$ cat src/rtl/decode_pkg.sv
//==============================================================================
// Module      : decode_pkg
// Description : Shared definitions for the RV32I decode / ID-EX boundary:
//               control-word field positions, hazard controller state
//               encoding, branch_sel encodings and a register-compare helper.
// Revision    : 1.0 - initial release
//==============================================================================
`default_nettype none

package decode_pkg;

    // Control-word layout (26 bits)
    localparam int unsigned c_CW_W         = 26;
    localparam int unsigned c_CW_DADDR_MSB = 25;
    localparam int unsigned c_CW_DADDR_LSB = 21;
    localparam int unsigned c_CW_BSEL_MSB  = 20;
    localparam int unsigned c_CW_BSEL_LSB  = 16;
    localparam int unsigned c_CW_ASEL_MSB  = 15;
    localparam int unsigned c_CW_ASEL_LSB  = 11;
    localparam int unsigned c_CW_FUNC_MSB  = 10;
    localparam int unsigned c_CW_FUNC_LSB  = 7;
    localparam int unsigned c_CW_WE_BIT    = 6;
    localparam int unsigned c_CW_SPC_BIT   = 5;
    localparam int unsigned c_CW_LOAD_BIT  = 4;
    localparam int unsigned c_CW_IMM_BIT   = 3;
    localparam int unsigned c_CW_MW_MSB    = 2;
    localparam int unsigned c_CW_MW_LSB    = 0;

    localparam int unsigned c_REG_W  = 5;
    localparam int unsigned c_BSEL_W = 3;

    // Hazard controller states
    typedef enum logic [1:0] {
        RUN   = 2'd0,
        STALL = 2'd1,
        FLUSH = 2'd2
    } hz_state_t;

    // branch_sel encodings
    localparam logic [c_BSEL_W-1:0] c_BR_NONE = 3'b000;
    localparam logic [c_BSEL_W-1:0] c_BR_BEQ  = 3'b010;
    localparam logic [c_BSEL_W-1:0] c_BR_BNE  = 3'b011;
    localparam logic [c_BSEL_W-1:0] c_BR_BLT  = 3'b100;
    localparam logic [c_BSEL_W-1:0] c_BR_BGE  = 3'b101;
    localparam logic [c_BSEL_W-1:0] c_BR_JAL  = 3'b110;
    localparam logic [c_BSEL_W-1:0] c_BR_JALR = 3'b111;

    // x0 is hard-wired zero, so it never carries a dependency.
    function automatic logic src_match(input logic [c_REG_W-1:0] src,
                                       input logic [c_REG_W-1:0] dst);
        return (src != '0) && (src == dst);
    endfunction

endpackage

`default_nettype wire

$ cat src/rtl/rv32i_hazard_detect.sv
//==============================================================================
// Module      : rv32i_hazard_detect
// Description : Combinational read-after-write compare of the ID source fields
//               against the producers in EX and MEM.
//               Macro ID_EX_FORWARDING_EN: when defined only a load in EX
//               stalls (ALU results forwarded); otherwise any writing
//               producer in EX or MEM stalls.
// Ports       : i_id_valid, i_id_rs1, i_id_rs2  - consumer sources
//               i_ex_we, i_ex_load, i_ex_d_addr - EX producer fields
//               i_mem_we, i_mem_load, i_mem_d_addr - MEM producer fields
//               o_hazard - dependency requires a bubble
// Revision    : 1.0 - initial release
//==============================================================================
`default_nettype none

module rv32i_hazard_detect
    import decode_pkg::*;
(
    input  logic               i_id_valid,
    input  logic [c_REG_W-1:0] i_id_rs1,
    input  logic [c_REG_W-1:0] i_id_rs2,
    input  logic               i_ex_we,
    input  logic               i_ex_load,
    input  logic [c_REG_W-1:0] i_ex_d_addr,
    input  logic               i_mem_we,
    input  logic               i_mem_load,
    input  logic [c_REG_W-1:0] i_mem_d_addr,
    output logic               o_hazard
);

    logic w_ex_hit;
    logic w_mem_hit;

    // Both sources are compared for every instruction, whether or not the
    // opcode actually reads them.
    assign w_ex_hit  = i_ex_we  && (src_match(i_id_rs1, i_ex_d_addr)  ||
                                    src_match(i_id_rs2, i_ex_d_addr));
    assign w_mem_hit = i_mem_we && (src_match(i_id_rs1, i_mem_d_addr) ||
                                    src_match(i_id_rs2, i_mem_d_addr));

`ifdef ID_EX_FORWARDING_EN
    // ALU results are forwarded; only load data is late by one cycle.
    assign o_hazard = i_id_valid && w_ex_hit && i_ex_load;

    logic w_unused_fwd;
    assign w_unused_fwd = ^{w_mem_hit, i_mem_load};
`else
    // WB writes before ID reads, so EX and MEM are the only conflicts.
    assign o_hazard = i_id_valid && (w_ex_hit || w_mem_hit);

    logic w_unused_nofwd;
    assign w_unused_nofwd = ^{i_ex_load, i_mem_load};
`endif

endmodule

`default_nettype wire

$ cat src/rtl/id_ex_hazard_ctrl.sv
//==============================================================================
// Module      : id_ex_hazard_ctrl
// Description : ID/EX pipeline register with RAW hazard bubbles, branch flush
//               and execute back-pressure. Drives the decoder's buble input
//               and the fetch hold.
//               Macro ID_EX_FORWARDING_EN selects the forwarding hazard rules.
// Ports       : clk, reset (async, active-high)
//               id_rs1/id_rs2/id_valid - raw sources from IF/ID
//               id_control_word/id_branch_sel - decoder outputs
//               ex_ready, flush - execute-side controls
//               buble, stall_if - combinational pipeline controls
//               ex_valid/ex_control_word/ex_branch_sel - ID/EX register
// Revision    : 1.0 - initial release
//==============================================================================
`default_nettype none

module id_ex_hazard_ctrl
    import decode_pkg::*;
#(
    parameter int unsigned FLUSH_DEPTH = 1
)(
    input  logic                clk,
    input  logic                reset,
    input  logic [c_REG_W-1:0]  id_rs1,
    input  logic [c_REG_W-1:0]  id_rs2,
    input  logic                id_valid,
    input  logic [c_CW_W-1:0]   id_control_word,
    input  logic [c_BSEL_W-1:0] id_branch_sel,
    input  logic                ex_ready,
    input  logic                flush,
    output logic                buble,
    output logic                stall_if,
    output logic                ex_valid,
    output logic [c_CW_W-1:0]   ex_control_word,
    output logic [c_BSEL_W-1:0] ex_branch_sel
);

    localparam int unsigned c_CNT_W = (FLUSH_DEPTH > 0) ? $clog2(FLUSH_DEPTH + 1) : 1;
    localparam logic [c_CNT_W-1:0] c_CNT_LOAD = c_CNT_W'(FLUSH_DEPTH);
    localparam logic [c_CNT_W-1:0] c_CNT_ONE  = c_CNT_W'(1);

    hz_state_t            r_state;
    logic [c_CNT_W-1:0]   r_flush_cnt;
    logic                 r_ex_valid;
    logic [c_CW_W-1:0]    r_ex_cw;
    logic [c_BSEL_W-1:0]  r_ex_bsel;
    logic                 r_mem_we;
    logic                 r_mem_load;
    logic [c_REG_W-1:0]   r_mem_d_addr;

    logic                 w_hazard;
    logic                 w_flushing;
    logic                 w_freeze;
    logic                 w_hz_bubble;
    logic [c_CW_W-1:0]    w_id_cw;
    logic [c_BSEL_W-1:0]  w_id_bsel;

    rv32i_hazard_detect u_hazard_detect (
        .i_id_valid   (id_valid),
        .i_id_rs1     (id_rs1),
        .i_id_rs2     (id_rs2),
        .i_ex_we      (r_ex_cw[c_CW_WE_BIT]),
        .i_ex_load    (r_ex_cw[c_CW_LOAD_BIT]),
        .i_ex_d_addr  (r_ex_cw[c_CW_DADDR_MSB:c_CW_DADDR_LSB]),
        .i_mem_we     (r_mem_we),
        .i_mem_load   (r_mem_load),
        .i_mem_d_addr (r_mem_d_addr),
        .o_hazard     (w_hazard)
    );

    // Priority: flush (incl. countdown) > ex_ready freeze > hazard > advance.
    assign w_flushing  = flush || (r_state == FLUSH);
    assign w_freeze    = !w_flushing && !ex_ready;
    assign w_hz_bubble = !w_flushing && ex_ready && w_hazard;

    assign buble    = w_flushing || w_hz_bubble;
    assign stall_if = w_freeze || w_hz_bubble;

    // A bubble is zero regardless of what the decoder presents.
    assign w_id_cw   = buble ? '0 : id_control_word;
    assign w_id_bsel = buble ? '0 : id_branch_sel;

    always_ff @(posedge clk or posedge reset) begin
        if (reset) begin
            r_state      <= RUN;
            r_flush_cnt  <= '0;
            r_ex_valid   <= 1'b0;
            r_ex_cw      <= '0;
            r_ex_bsel    <= '0;
            r_mem_we     <= 1'b0;
            r_mem_load   <= 1'b0;
            r_mem_d_addr <= '0;
        end else begin
            // A new flush always (re)loads the countdown, even mid-countdown.
            if (flush) begin
                r_state     <= (FLUSH_DEPTH > 0) ? FLUSH : RUN;
                r_flush_cnt <= c_CNT_LOAD;
            end else if (r_state == FLUSH) begin
                r_flush_cnt <= r_flush_cnt - c_CNT_ONE;
                if (r_flush_cnt <= c_CNT_ONE) begin
                    r_state <= RUN;
                end
            end else if (!ex_ready) begin
                r_state <= STALL;
            end else begin
                r_state <= RUN;
            end

            if (!w_freeze) begin
                r_ex_valid <= id_valid && !buble;
                r_ex_cw    <= w_id_cw;
                r_ex_bsel  <= w_id_bsel;
            end

            // MEM shadow follows EX only when EX hands its contents on.
            if (ex_ready) begin
                r_mem_we     <= r_ex_cw[c_CW_WE_BIT];
                r_mem_load   <= r_ex_cw[c_CW_LOAD_BIT];
                r_mem_d_addr <= r_ex_cw[c_CW_DADDR_MSB:c_CW_DADDR_LSB];
            end
        end
    end

    assign ex_valid        = r_ex_valid;
    assign ex_control_word = r_ex_cw;
    assign ex_branch_sel   = r_ex_bsel;

endmodule

`default_nettype wire

$ cat config.mk
export PLATFORM = asap7
export DESIGN_NAME = id_ex_hazard_ctrl
export DESIGN_NICKNAME = d
export VERILOG_FILES = /design/src/rtl/decode_pkg.sv /design/src/rtl/rv32i_hazard_detect.sv /design/src/rtl/id_ex_hazard_ctrl.sv
export SDC_FILE = /design/constraint.sdc
export NUM_CORES = 1
export LEC_CHECK = 0
export ABC_AREA = 1
export ABC_CLOCK_PERIOD_IN_PS = 620
export BUFFER_PORTS_ARGS = -buffer_cell BUFx2_ASAP7_75t_R
export CORE_MARGIN = 2
export CORE_UTILIZATION = 30
export CORNER = TC
export DETAILED_ROUTE_END_ITERATION = 10
export HOLD_SLACK_MARGIN = 3.0
export SYNTH_ARGS = -nofsm -noshare
export SYNTH_HDL_FRONTEND = slang
export SYNTH_SLANG_ARGS = --single-unit
$ cat constraint.sdc
# times in ps, capacitances in fF
create_clock -name clk -period 620 [get_ports clk]
set_clock_uncertainty 10 [all_clocks]
set_input_delay 62 -clock clk [delete_from_list [all_inputs] [get_ports clk]]
set_output_delay 62 -clock clk [all_outputs]
set_load 1 [all_outputs]
-- Word-level counts from Yosys, hierarchy flattened
Index checks and enable logic that the tools add are counted.
- flip-flop bits (word level): 38
- bits of input ports: 44
- output and inout bits: 32
- word-level logic and storage cells: 38
- eq/ne operators: 5
- multiplexer cells: 5
- reduce and logical (&&, ||, !) cells: 22
- operator list (kind ; count):
    $mux 26 ; 1
    $eq 5x5->1 ; 4
    $logic_and 1x1->1 ; 11
    $reduce_bool 5->1 ; 2
    $logic_or 1x1->1 ; 6
    $logic_not 1->1 ; 3
    $mux 3 ; 1
    $eq 2x2->1 const B ; 1
    $mux 1 ; 2
    $mux 2 ; 1

-- Logic depth before layout (Yosys ltp)
Gate-level depths: netlist of run 1.
- depth in word-level cells: 10
- depth in mapped cells: 10
- gate-level depth less buffers: 8

-- By module
From an unflattened synthesis of run 1, not the netlist that was laid out.
- cells, all modules: 223
- area total of the unflattened synthesis: 34.948 um^2
- modules (own cells, without submodules) (module ; instances ; cells each ; area each (um^2) ; seq. area each (um^2)):
    id_ex_hazard_ctrl ; 1 ; 175 ; 28.898 ; 14.784
    rv32i_hazard_detect ; 1 ; 48 ; 6.051 ; 0.000

-- Worst setup path before layout of run 1
Ideal clock, no wire load.
- kind: register to register
- from: register r_mem_d_addr[4]
- to: register r_ex_bsel[0], in the netlist ex_branch_sel[0]
- library setup time: 22.2 ps
- data arrival time: 248.5 ps
- data required time: 587.8 ps
- path slack: 339.3 ps
- stages on the path, launching flop included: 11
- period minus slack after synthesis: 280.7 ps
- path through: DFFASRHQNx1 -> XOR2x2 -> NAND2x1 -> NOR2x1 -> NAND2x1 -> AOI21x1 -> NOR2x2 -> OAI21x1 -> BUFx6f -> BUFx12f -> OAI21x1
- longest elaborated chain between the ends: 9
- ends and longest elaborated chain (item ; line ; RTL):
    start, declared ; id_ex_hazard_ctrl.sv:49 ; logic [c_REG_W-1:0] r_mem_d_addr;
    start signal, assigned ; id_ex_hazard_ctrl.sv:119 ; r_mem_d_addr <= r_ex_cw[c_CW_DADDR_MSB:c_CW_DADDR_LSB];
    $eq 5x5->1 ; decode_pkg.sv:51 ; return (src != '0) && (src == dst);
    $logic_and 1x1->1 ; decode_pkg.sv:51 ;
    $logic_or 1x1->1 (*) ; rv32i_hazard_detect.sv:38 ; assign w_mem_hit = i_mem_we && (src_match(i_id_rs1, i_mem_d_addr) ||
    $logic_and 1x1->1 (*) ; rv32i_hazard_detect.sv:38 ;
    $logic_or 1x1->1 (*) ; rv32i_hazard_detect.sv:49 ; assign o_hazard = i_id_valid && (w_ex_hit || w_mem_hit);
    $logic_and 1x1->1 (*) ; rv32i_hazard_detect.sv:49 ;
    $logic_and 1x1->1 (*) ; id_ex_hazard_ctrl.sv:74 ; assign w_hz_bubble = !w_flushing && ex_ready && w_hazard;
    $logic_or 1x1->1 (*) ; id_ex_hazard_ctrl.sv:76 ; assign buble = w_flushing || w_hz_bubble;
    $mux 3 (*) ; id_ex_hazard_ctrl.sv:81 ; assign w_id_bsel = buble ? '0 : id_branch_sel;
    end signal, assigned ; id_ex_hazard_ctrl.sv:112 ; r_ex_bsel <= w_id_bsel;
    end, declared ; id_ex_hazard_ctrl.sv:46 ; logic [c_BSEL_W-1:0] r_ex_bsel;
Mark *: on every way between the ends. The rest lies on a longest branch, timed or not.
A chain may end at the register's enable or synchronous reset.

-- Worst setup path in the final report of run 1
- from: register r_state[1]
- to: output stall_if
- longest elaborated chain between the ends: 6
- ends and longest elaborated chain (item ; line ; RTL):
    start, declared ; id_ex_hazard_ctrl.sv:42 ; hz_state_t r_state;
    start signal, assigned ; id_ex_hazard_ctrl.sv:96 ; r_state <= (FLUSH_DEPTH > 0) ? FLUSH : RUN;
    $eq 2x2->1 (*) ; id_ex_hazard_ctrl.sv:72 ; assign w_flushing = flush || (r_state == FLUSH);
    $logic_or 1x1->1 (*) ; id_ex_hazard_ctrl.sv:72 ;
    $logic_not 1->1 (*) ; id_ex_hazard_ctrl.sv:73, id_ex_hazard_ctrl.sv:74 ;
    $logic_and 1x1->1 (2 in series) ; id_ex_hazard_ctrl.sv:74 ;
    $logic_or 1x1->1 (*) ; id_ex_hazard_ctrl.sv:77 ; assign stall_if = w_freeze || w_hz_bubble;
    end, declared ; id_ex_hazard_ctrl.sv:32 ; output logic stall_if,
Marks and branches as above.

==> results.md, run 1 <==
- GR Util All Layers: 0.0419
- Share of cells above drive strength 1: 0.311
- CTS max path bufs: 2
- Crit. End Element: output port
- Port bufs: 75
- Power Density: 3060 nW/um^2
- CP Cell Sequence: INVx1 -> AOI21x1 -> AND2x2 -> INVx1 -> OAI21x1 -> BUFx2
- Initial core utilization: 0.312
- Die Wd: 14.3 um
- First-pass GRT wire length: 1110 um
- # IOs: 76
- Worst skew pair latency: 53 ps
- Max incr delay on CP: 92 ps
- Post-cts gate resize count: 0
- Max frequency: 2600 MHz
- Critical Path AT: 313 ps
- M3 Wirelength: 326 um
- Synth unique cells: 20
- Minimum clock period: 385 ps
- CP Class: register to output port
- Final setup fails: 0
- Commonest non-fill, non-tap cells in the layout: BUFx2, INVx1, NAND2x1, DFFASRHQNx1, TIEHIx1
- Number of remaining DRC errors: 0
- CP bufs+invs: 3
- Synth Warn #: 1
- Vias: 2151
- Remaining global-route overflow: 0
- CTS tree: built
- CTS Root Buffer Type: BUFx2
- DR WL/cell: 1.59 um
- Fin crit share: 0.621
- M4 wire length: 58 um
- Min-delay worst type: input port to register
- Post-synthesis cell area: 31.9 um^2
- Largest net degree at the start of global routing: 33
- Dpl ws: 278 ps
- Vias in the first global route: 2198
- Routed Antenna Nets: 0
- CP Launch Type: register
- Outcome: finished, final reports clean
- Top cell by count, worst path: INVx1
- Drt total wl: 674 um
- Max-cap violations: 0
- Setup TNS: 0 ps
- Die ar.: 205 um^2
- Starting DRT DRC Count: 91
- Slew of the pin with the lowest slew margin: 174 ps
- Final worst-path setup slack: 235 ps
- # nets final: 393
- Diodes inserted: 0
- Delay-heaviest family, CP: simple AND/OR/NAND/NOR gates
- Crit-path slowest cell: AND2x2
- Row count: 37
- Hold Vio Cnt, Final: 0
- Peak VDD IR: 0.875 mV
- Synth area leaders: DFFASRHQNx1, OAI21x1, NAND2x1
- Seq cells post-synth: 38
- Post-synthesis sequential area ratio: 0.451
- Top cell type's share of synthesized area: 0.451
- Post-Synthesis Mean Instance Area: 0.135 um^2
- Final Wtd Congestion: 0.532
- Most common cell after layout, fill and taps aside: BUFx2
- DP HPWL: 566 um
- CTS H-tree depth: 2
- M2 wire length: 235 um
- Clk sink count: 38
- RSZ-0062 raised after global routing: no
- Leading area contributor after synthesis: DFFASRHQNx1
- CP Max Fanout: 32
- Worst slew margin relative to its limit: 0.457
- Fin. max-slew vios: 0
- DR vias/cell: 5.07
- Core area: 102 um^2
- Inserted Clock Buffers: 5
- Die Y: 14.3 um
- Clk slew on worst S/H paths: 35 ps
- Synthesis-to-layout area growth: 29.3%
- Worst Path Required: 548 ps
- Leakage: 27.4 nW
- Syn Inst Count: 236
- Length of the first detailed-routing pass in iterations: 3
-- final timing paths --
check                            startpoint                  end  slack, ps  depth (start not counted)
min                        id_branch_sel[1]     ex_branch_sel[1]         10                          3
max reg2reg                 r_mem_d_addr[4]  ex_control_word[24]        298                          9
min in group asynchronous             reset  ex_control_word[12]         24                          2
min reg2reg                        ex_valid             ex_valid         59                          2
max                              r_state[1]             stall_if        235                          6
max in group asynchronous             reset   ex_control_word[1]        474                          3
-- synthesized netlist by cell type --
master	instances
AO22x1	1
NOR3x1	2
BUFx3	1
XNOR2x2	8
OAI21x1	32
NOR2x2	1
AND2x2	2
AO21x1	6
AND3x1	1
BUFx6f	1
AOI21x1	7
NAND3x1	1
NAND2x1	38
BUFx2	6
BUFx12f	1
XOR2x2	12
TIEHIx1	1
NOR2x1	13
DFFASRHQNx1	38
INVx1	64
-- worst register-to-register path: cells and delay by family (launching register included) --
family                 cells  stage delay [ps]
XOR/XNOR                   1               37
flip-flops                 1               78
AO/OA/AOI/OAI              3               68
AND/OR/NAND/NOR            4               61
buffers and inverters      1               47
-- cells by family after synthesis --
logic type / after synthesis / synth area share
buffers and inverters: 73 / 0.117
AND/OR/NAND/NOR: 58 / 0.168
AO/OA/AOI/OAI: 46 / 0.163
flip-flops: 38 / 0.451
XOR/XNOR: 20 / 0.100
other: 1 / 0.00137
-- power breakdown --
group          leakage (nW)  switching (W)  internal (W)  total [W]
logic                  20.8      0.0000178     0.0000145  0.0000323
registers              5.64     0.00000191     0.0000477  0.0000496
clock network         0.955      0.0000228     0.0000219  0.0000446
-- through the flow --
stage	instances	instance area [um^2]	power, W	util	hold WS [ps]
after detailed placement	415	40.4	0.0000839	0.394	59.4
after CTS	424	41.3	0.000129	0.403	6.40
after global routing	424	41.3	0.000133	0.403	4.38
final	424	41.3	0.000127	0.403	10.0
after floorplan	273	33.6	0.0000738	-	41.6
after global placement	415	40.4	0.0000838	0.394	59.5
-- final cells by class --
cell class                 instances  area [um^2]
inverter                          64         2.80
tap                               74         2.16
fill                             576         61.2
tie                               38         1.66
clock buffer                       8        0.816
timing repair buffer              78         5.72
multi-input combinational        124         13.8
sequential                        38         14.4
-- per-layer routing --
layer  track usage  share of wire
M7               0              0
M6               0              0
M5          0.0242          0.080
M4          0.0212          0.086
M3          0.0847           0.48
M2          0.0755           0.35
-- state kept, by name (all words and copies together), names as in the netlist --
signal	count
r_mem_d_addr	5
r_state	2
ex_control_word	26
ex_branch_sel	3
ex_valid	1
r_mem_we	1
-- what timing repair did --
item                      in CTS  in global routing
setup buffers                  0                  0
hold endpoints to repair       1                  0
hold buffers                   1                  0
Note: power is estimated with default switching activity, not from simulation.
==> run 2: changes to the inputs <==
--- a/config.mk
+++ b/config.mk
@@ -5,8 +5,8 @@
 export SDC_FILE = /design/constraint.sdc
 export NUM_CORES = 1
 export LEC_CHECK = 0
-export ABC_AREA = 1
-export ABC_CLOCK_PERIOD_IN_PS = 620
+export ABC_AREA = 0
+export ABC_CLOCK_PERIOD_IN_PS = 320
 export BUFFER_PORTS_ARGS = -buffer_cell BUFx2_ASAP7_75t_R
 export CORE_MARGIN = 2
 export CORE_UTILIZATION = 30
==> constraint.sdc (replaced) <==
# times in ps, capacitances in fF
create_clock -name clk -period 320 [get_ports clk]
set_clock_uncertainty 10 [all_clocks]
set_input_delay 32 -clock clk [delete_from_list [all_inputs] [get_ports clk]]
set_output_delay 32 -clock clk [all_outputs]
set_load 1 [all_outputs]
==> run 2 against run 1 <==
Net effect:
- setup slack got worse by 240 ps
- final cell count rose by 8.0%
- worst hold slack got worse by 2.2 ps
- the run now ends with setup timing unresolved
- die area rose by 1.2%
- sequential cell count did not move
==> results.md, run 2 <==
- Outcome: complete, but fails checks (was finished, final reports clean)
- Failing checks: setup timing
- Starting DRT DRC Count: 103 (was 91)
- CTS max path bufs: 2 (unchanged)
- CTS Root Buffer Type: BUFx2 (unchanged)
- CTS H-tree depth: 2 (unchanged)
- Top_reg_cell synth: DFFASRHQNx1 (unchanged)
- Final setup fails: 2 (was 0)
- Max-cap violations: 0 (unchanged)
- RSZ-0062 raised after global routing: yes (was no)
- Drt total wl: 830 um (was 674 um)
- Routed Antenna Nets: 0 (unchanged)
- Port bufs: 75 (unchanged)
- # nets final: 428 (was 393)
- Synth area leaders: DFFASRHQNx1, AO32x1, XOR2x2 (was DFFASRHQNx1, OAI21x1, NAND2x1)
- Top cell type's share of synthesized area: 0.443 (was 0.451)
- Critical Path AT: 279 ps (was 313 ps)
- Sequential share of power: 0.408 (was 0.392)
- Hold Vio Cnt, Final: 0 (unchanged)
- DR WL/cell: 1.81 um (was 1.59 um)
- Max reg flops: 26 (unchanged)
- Final Wtd Congestion: 0.530 (was 0.532)
- Worst skew pair latency: 52 ps (was 53 ps)
- Clk sink count: 38 (unchanged)
- Area share of xor/xnor cells in the synthesized design: 0.0987 (was 0.100)
- Vias: 2688 (was 2151)
- Most common cell after layout, fill and taps aside: BUFx2 (unchanged)
- Most frequent cell after synthesis: DFFASRHQNx1 (was INVx1)
- Row count: 37 (unchanged)
- DR vias/cell: 5.87 (was 5.07)
- Diodes inserted: 0 (unchanged)
- Area share of and/or/nand/nor cells after synthesis: 0.131 (was 0.168)
- Area of the multi-input gates: 15.0 um^2 (was 13.8 um^2)
- Worst Path Required: 278 ps (was 548 ps)
- Max frequency: 3120 MHz
- Sw Share: 0.335 (about the same)
- Largest net degree at the start of global routing: 31 (was 33)
- Remaining global-route overflow: 0 (unchanged)
- Post-synthesis sequential area ratio: 0.443 (was 0.451)
- Min-delay worst type: input port to register (unchanged)
- Leading area contributor after synthesis: DFFASRHQNx1 (unchanged)
- Synth cell count leaders: DFFASRHQNx1, INVx1, AO21x1 (was INVx1, DFFASRHQNx1, NAND2x1)
- # IOs: 76 (unchanged)
- Die Wd: 14.4 um (was 14.3 um)
- Synth unique cells: 19 (was 20)
- Die ar.: 208 um^2 (was 205 um^2)
- Fin. max-slew vios: 0 (unchanged)
- CP Class: register to output port (unchanged)
- Inserted Clock Buffers: 5 (unchanged)
- Post-Synthesis Mean Instance Area: 0.140 um^2 (was 0.135 um^2)
- Seq cells post-synth: 38 (unchanged)
- Largest family of logic cells by synthesized area: compound AO/OA/AOI/OAI gates (was simple AND/OR/NAND/NOR gates)
- Placed cells: 408 (was 415)
- Power Density: 5980 nW/um^2 (was 3060 nW/um^2)
- DP HPWL: 628 um (was 566 um)
- Combinational group share of total power: 0.346 (was 0.255)
- Final Non-Filler Cells: 458 (was 424)
- Power Total: 0.000268 W (was 0.000127 W)
- Syn Inst Count: 232 (was 236)
- Die Y: 14.4 um (was 14.3 um)
- Filler cell count: 572 (was 576)
- CP Launch Type: register (unchanged)
- Slew of the pin with the lowest slew margin: 111 ps (was 174 ps)
- Number of remaining DRC errors: 0 (unchanged)
- Synthesis-to-layout area growth: 38.1% (was 29.3%)
- Fin crit share: 1.00
- Adder and majority cell fraction of the synthesized area: 0 (unchanged)
- Crit. End Element: output port (unchanged)
- Compound-Gate Fraction of Synth Area: 0.231 (was 0.163)
- Switch Pwr: 0.0000900 W (was 0.0000425 W)
- Peak VDD IR: 1.70 mV (was 0.875 mV)
- Clk slew on worst S/H paths: 35 ps (about the same)
- Commonest non-fill, non-tap cells in the layout: BUFx2, DFFASRHQNx1, TIEHIx1 (was BUFx2, INVx1, NAND2x1, DFFASRHQNx1, TIEHIx1)
- Core area: 103 um^2 (was 102 um^2)
- Vias in the first global route: 2532 (was 2198)
- Final worst-path setup slack: -0.906 ps (was 235 ps)
- Leakage: 34.0 nW (was 27.4 nW)
- CTS tree: built (unchanged)
- Worst slew margin relative to its limit: 0.653 (was 0.457)
- GR Util All Layers: 0.0468 (was 0.0419)
- Share of cells above drive strength 1: 0.505 (was 0.311)
- Total internal power: 0.000178 W (was 0.0000841 W)
- Length of the first detailed-routing pass in iterations: 4 (was 3)
- CP Max Fanout: 3 (was 32)
- Minimum clock period: 321 ps
- Clock Power Share: 0.246 (was 0.353)
- Post-synthesis cell area: 32.5 um^2 (was 31.9 um^2)
- First-pass GRT wire length: 1280 um (was 1110 um)
- Hold slack: 7.81 ps (was 10.0 ps)
- Synth Warn #: 1 (unchanged)
- Sequential Area: 14.4 um^2 (unchanged)
- Initial core utilization: 0.315 (was 0.312)
- Async S/R FF share, synth: 1.00 (unchanged)
-- run 2: cell type report --
class / count / area share
Timing Repair Buffer: 126 / 0.214
Tap cell: 74 / 0.0481
Inverter: 35 / 0.0344
Multi-Input combinational cell: 140 / 0.334
Clock buffer: 7 / 0.0114
Sequential cell: 38 / 0.321
Tie cell: 38 / 0.0370
-- run 2: timing repair --
action / 4_1_cts / 5_1_grt
hold endpoints to repair: 40 / 6
pin swaps: 6 / 4
setup buffers: 2 / 5
hold buffers: 31 / 5
setup endpoints to repair: 2 / 2
gates resized for setup: 3 / 0
-- run 2: worst max-delay path: stages, from the launching register on --
cell and delay [ps]:
DFFASRHQNx1 78, XOR2x2 42, AND3x1 24, AO22x2 24
AO22x2 23, AO21x1 18, BUFx3 17
-- run 2: worst paths after layout --
path,startpoint,end,slack (ps),depth (start not counted)
max in group asynchronous,reset,ex_control_word[3],177,5
worst max-delay path,r_mem_d_addr[1],stall_if,-0.9,6
worst min-delay path,ex_ready,r_mem_we,8,4
worst min register to register,ex_control_word[6],r_mem_we,57,2
min in group asynchronous,reset,ex_branch_sel[2],20,4
worst max register to register,r_mem_d_addr[1],ex_control_word[13],18,7
-- run 2: logic make-up (layout without fill, tap and decap cells) --
logic type | count (synthesis) | count (layout)
and+or+nand+nor | 48 | 48
other | 1 | 38
DFF | 38 | 38
buffers and inverters | 53 | 168
xor gates and xnor gates | 20 | 20
AOI/OAI and AO/OA | 72 | 72
-- run 2: per-stage QoR --
| step | utilization | TNS (ps) | setup slack [ps] | cell area [um^2] |
|---|---|---|---|---|
| global route | 0.435 | -21.6 | -11.0 | 44.9 |
| finish | 0.435 | -1.81 | -0.906 | 44.9 |
| global placement | 0.399 | 0 | 40.6 | 41.1 |
| CTS | 0.428 | -9.89 | -4.99 | 44.1 |
| detailed placement | 0.399 | 0 | 37.1 | 41.1 |
| floorplan | - | 0 | 66.5 | 34.1 |
-- run 2: power by group through the flow --
| stage | clock network (W) | registers (W) | logic (W) |
|---|---|---|---|
| floorplan | 0 | 0.000112 | 0.0000571 |
| global placement | 0 | 0.000113 | 0.0000811 |
| detailed placement | 0 | 0.000113 | 0.0000820 |
| CTS | 0.0000673 | 0.000110 | 0.0000897 |
| global route | 0.0000722 | 0.000110 | 0.0000983 |
| finish | 0.0000661 | 0.000109 | 0.0000928 |
-- run 2: layer usage --
| layer | vias to the layer above | global-route usage | wire, um |
|---|---|---|---|
| M3 | 146 | 0.0904 | 390 |
| M5 | 0 | 0.0201 | 50 |
| M1 | 1056 | - | - |
| M6 | 0 | 0 | 0 |
| M4 | 48 | 0.0199 | 73 |
| M7 | - | 0 | 0 |
| M2 | 1438 | 0.0987 | 316 |
==> run 3: changes to the inputs <==
--- a/config.mk
+++ b/config.mk
@@ -13,6 +13,7 @@
 export CORNER = TC
 export DETAILED_ROUTE_END_ITERATION = 10
 export HOLD_SLACK_MARGIN = 3.0
+export PLACE_DENSITY = 0.52
 export SYNTH_ARGS = -nofsm -noshare
 export SYNTH_HDL_FRONTEND = slang
 export SYNTH_SLANG_ARGS = --single-unit
==> run 3 against run 2 <==
Net effect:
- the run now ends clean
- sequential cell count did not move
- maximum frequency increased by 0.36%
- cell area shrank 0.94%
- sequential share of layout area up 0.31 points
- via count shrank 1.3%
- clock power decreased by 0.9%
- sequential power about the same
- total power shrank 1.2%
==> results.md, run 3 (synthesized netlist as in run 2, its figures left out) <==
- DP HPWL: 622 um (was 628 um)
- CTS tree: built (unchanged)
- Initial core utilization: 0.315 (unchanged)
- Sequential Area: 14.4 um^2 (unchanged)
- Peak VDD IR: 1.50 mV (was 1.70 mV)
- Worst skew pair latency: 53 ps (was 52 ps)
- Hold Vio Cnt, Final: 0 (unchanged)
- Power Total: 0.000265 W (was 0.000268 W)
- CTS H-tree depth: 2 (unchanged)
- GR Util All Layers: 0.0483 (was 0.0468)
- Hold Crit Depth: 4 (unchanged)
- Final setup fails: 0 (was 2)
- CP Launch Type: register (unchanged)
- Clk sink count: 38 (unchanged)
- Most common cell after layout, fill and taps aside: BUFx2 (unchanged)
- Total internal power: 0.000177 W (was 0.000178 W)
- Hold slack: 8.39 ps (was 7.81 ps)
- Starting DRT DRC Count: 87 (was 103)
- Min-delay worst type: input port to register (unchanged)
- Die ar.: 208 um^2 (unchanged)
- FF-to-FF path depth: 7 (unchanged)
- Share of cells above drive strength 1: 0.501 (was 0.505)
- Max frequency: 3130 MHz (was 3120 MHz)
- Sw Share: 0.334 (was 0.335)
- Worst Path Required: 278 ps (about the same)
- Drt total wl: 836 um (was 830 um)
- Vias in the first global route: 2494 (was 2532)
- Final Wtd Congestion: 0.525 (was 0.530)
- Commonest non-fill, non-tap cells in the layout: BUFx2, DFFASRHQNx1, TIEHIx1 (unchanged)
- Critical Path AT: 278 ps (was 279 ps)
- Remaining global-route overflow: 0 (unchanged)
- Die Wd: 14.4 um (unchanged)
- Inserted Clock Buffers: 5 (unchanged)
- Fin. max-slew vios: 0 (unchanged)
- Clk slew on worst S/H paths: 32 ps (was 35 ps)
- Combinational group share of total power: 0.340 (was 0.346)
- Power Density: 5970 nW/um^2 (was 5980 nW/um^2)
- Clock Power Share: 0.247 (was 0.246)
- Leakage: 33.3 nW (was 34.0 nW)
- DR WL/cell: 1.84 um (was 1.81 um)
- Hold EP: r_mem_we (unchanged)
- Vias: 2653 (was 2688)
- Largest net degree at the start of global routing: 39 (was 31)
- R2r setup slk: 30 ps (was 18 ps)
- Synthesis-to-layout area growth: 36.8% (was 38.1%)
- Core area: 103 um^2 (unchanged)
- CP Max Fanout: 3 (unchanged)
- Max reg flops: 26 (unchanged)
- Row count: 37 (unchanged)
- Outcome: finished, final reports clean (was complete, but fails checks)
- Crit. Startpoint: ex_control_word[22] (was r_mem_d_addr[1])
- HP Start: ex_ready (unchanged)
- Worst slew margin relative to its limit: 0.625 (was 0.653)
- Routed Antenna Nets: 0 (unchanged)
- # IOs: 76 (unchanged)
- CTS Root Buffer Type: BUFx2 (unchanged)
- RSZ-0062 raised after global routing: yes (unchanged)
- Reg2reg end: ex_valid (was ex_control_word[13])
- Crit. End Element: output port (unchanged)
- DR vias/cell: 5.83 (was 5.87)
- Minimum clock period: 320 ps (was 321 ps)
- Max-cap violations: 0 (unchanged)
- Number of remaining DRC errors: 0 (unchanged)
- R2R Path Start: r_mem_d_addr[1] (unchanged)
- Area of the multi-input gates: 15.0 um^2 (unchanged)
- Sequential share of power: 0.413 (was 0.408)
- # nets final: 425 (was 428)
- Port bufs: 75 (unchanged)
- CP Class: register to output port (unchanged)
- Fin crit share: 0.999 (was 1.00)
- First-pass GRT wire length: 1300 um (was 1280 um)
- Length of the first detailed-routing pass in iterations: 3 (was 4)
- Slew of the pin with the lowest slew margin: 120 ps (was 111 ps)
- Filler cell count: 597 (was 572)
- Diodes inserted: 0 (unchanged)
- CTS max path bufs: 2 (unchanged)
- Switch Pwr: 0.0000887 W (was 0.0000900 W)
- Die Y: 14.4 um (unchanged)
[run 3: cell types whose count changed in the layout (fill, tap and decap cells not counted)]
| cell | previous run | this run |
|---|---|---|
| BUFx3 | 14 | 15 |
| BUFx2 | 116 | 115 |
| BUFx6f | 3 | 0 |
[run 3: worst max path at each step]
stage	endpoint	depth (start not counted)
6_report	buble	6
5_1_grt	stall_if	6
4_1_cts	buble	6
3_5_place_dp	ex_valid	7
3_3_place_gp	ex_valid	7
2_1_floorplan	ex_valid	6
[run 3: through the flow]
step / worst slack (ps) / instances / area (um^2) / TNS (ps) / utilization
final: 0.257 / 455 / 44.4 / 0 / 0.431
after global routing: -12.8 / 455 / 44.4 / -25.4 / 0.431
after CTS: -6.45 / 452 / 44.2 / -12.3 / 0.429
after detailed placement: 46.0 / 409 / 41.0 / 0 / 0.398
after global placement: 47.4 / 409 / 41.0 / 0 / 0.398
after floorplan: 66.5 / 269 / 34.1 / 0 / -
[run 3: routing by layer]
layer  global-route usage  up-vias  wire (um)
M1                      -     1050          -
M2                  0.101     1425        340
M3                 0.0921      125        380
M4                 0.0205       53         61
M5                 0.0238        0         54
M6                      0        0          0
M7                      0        -          0
[run 3: critical path: stages, from the launching register on]
cell,delay [ps]
DFFASRHQNx1,76
XOR2x2,41
AND3x1,23
AO22x2,25
AO22x2,24
AO21x1,18
BUFx3,17
[run 3: repair_timing]
action	CTS	global route
hold buffers	34	1
pin swaps	8	7
hold endpoints to repair	32	5
setup buffers	2	2
endpoints found under the setup margin	2	2
gates resized for setup	3	0
[run 3: power by group through the flow]
stage | clock network [W] | logic [W] | registers, W
floorplan | 0 | 0.0000571 | 0.000112
finish | 0.0000655 | 0.0000901 | 0.000110
global route | 0.0000718 | 0.0000958 | 0.000110
global placement | 0 | 0.0000814 | 0.000113
detailed placement | 0 | 0.0000815 | 0.000113
CTS | 0.0000683 | 0.0000902 | 0.000110
[run 3: cell type report]
cell class | instances | area share
Timing Repair Buffer | 123 | 0.207
Inverter | 35 | 0.0348
Clock buffer | 7 | 0.0115
Tap cell | 74 | 0.0486
Sequential cell | 38 | 0.324
Multi-Input combinational cell | 140 | 0.337
Tie cell | 38 | 0.0374
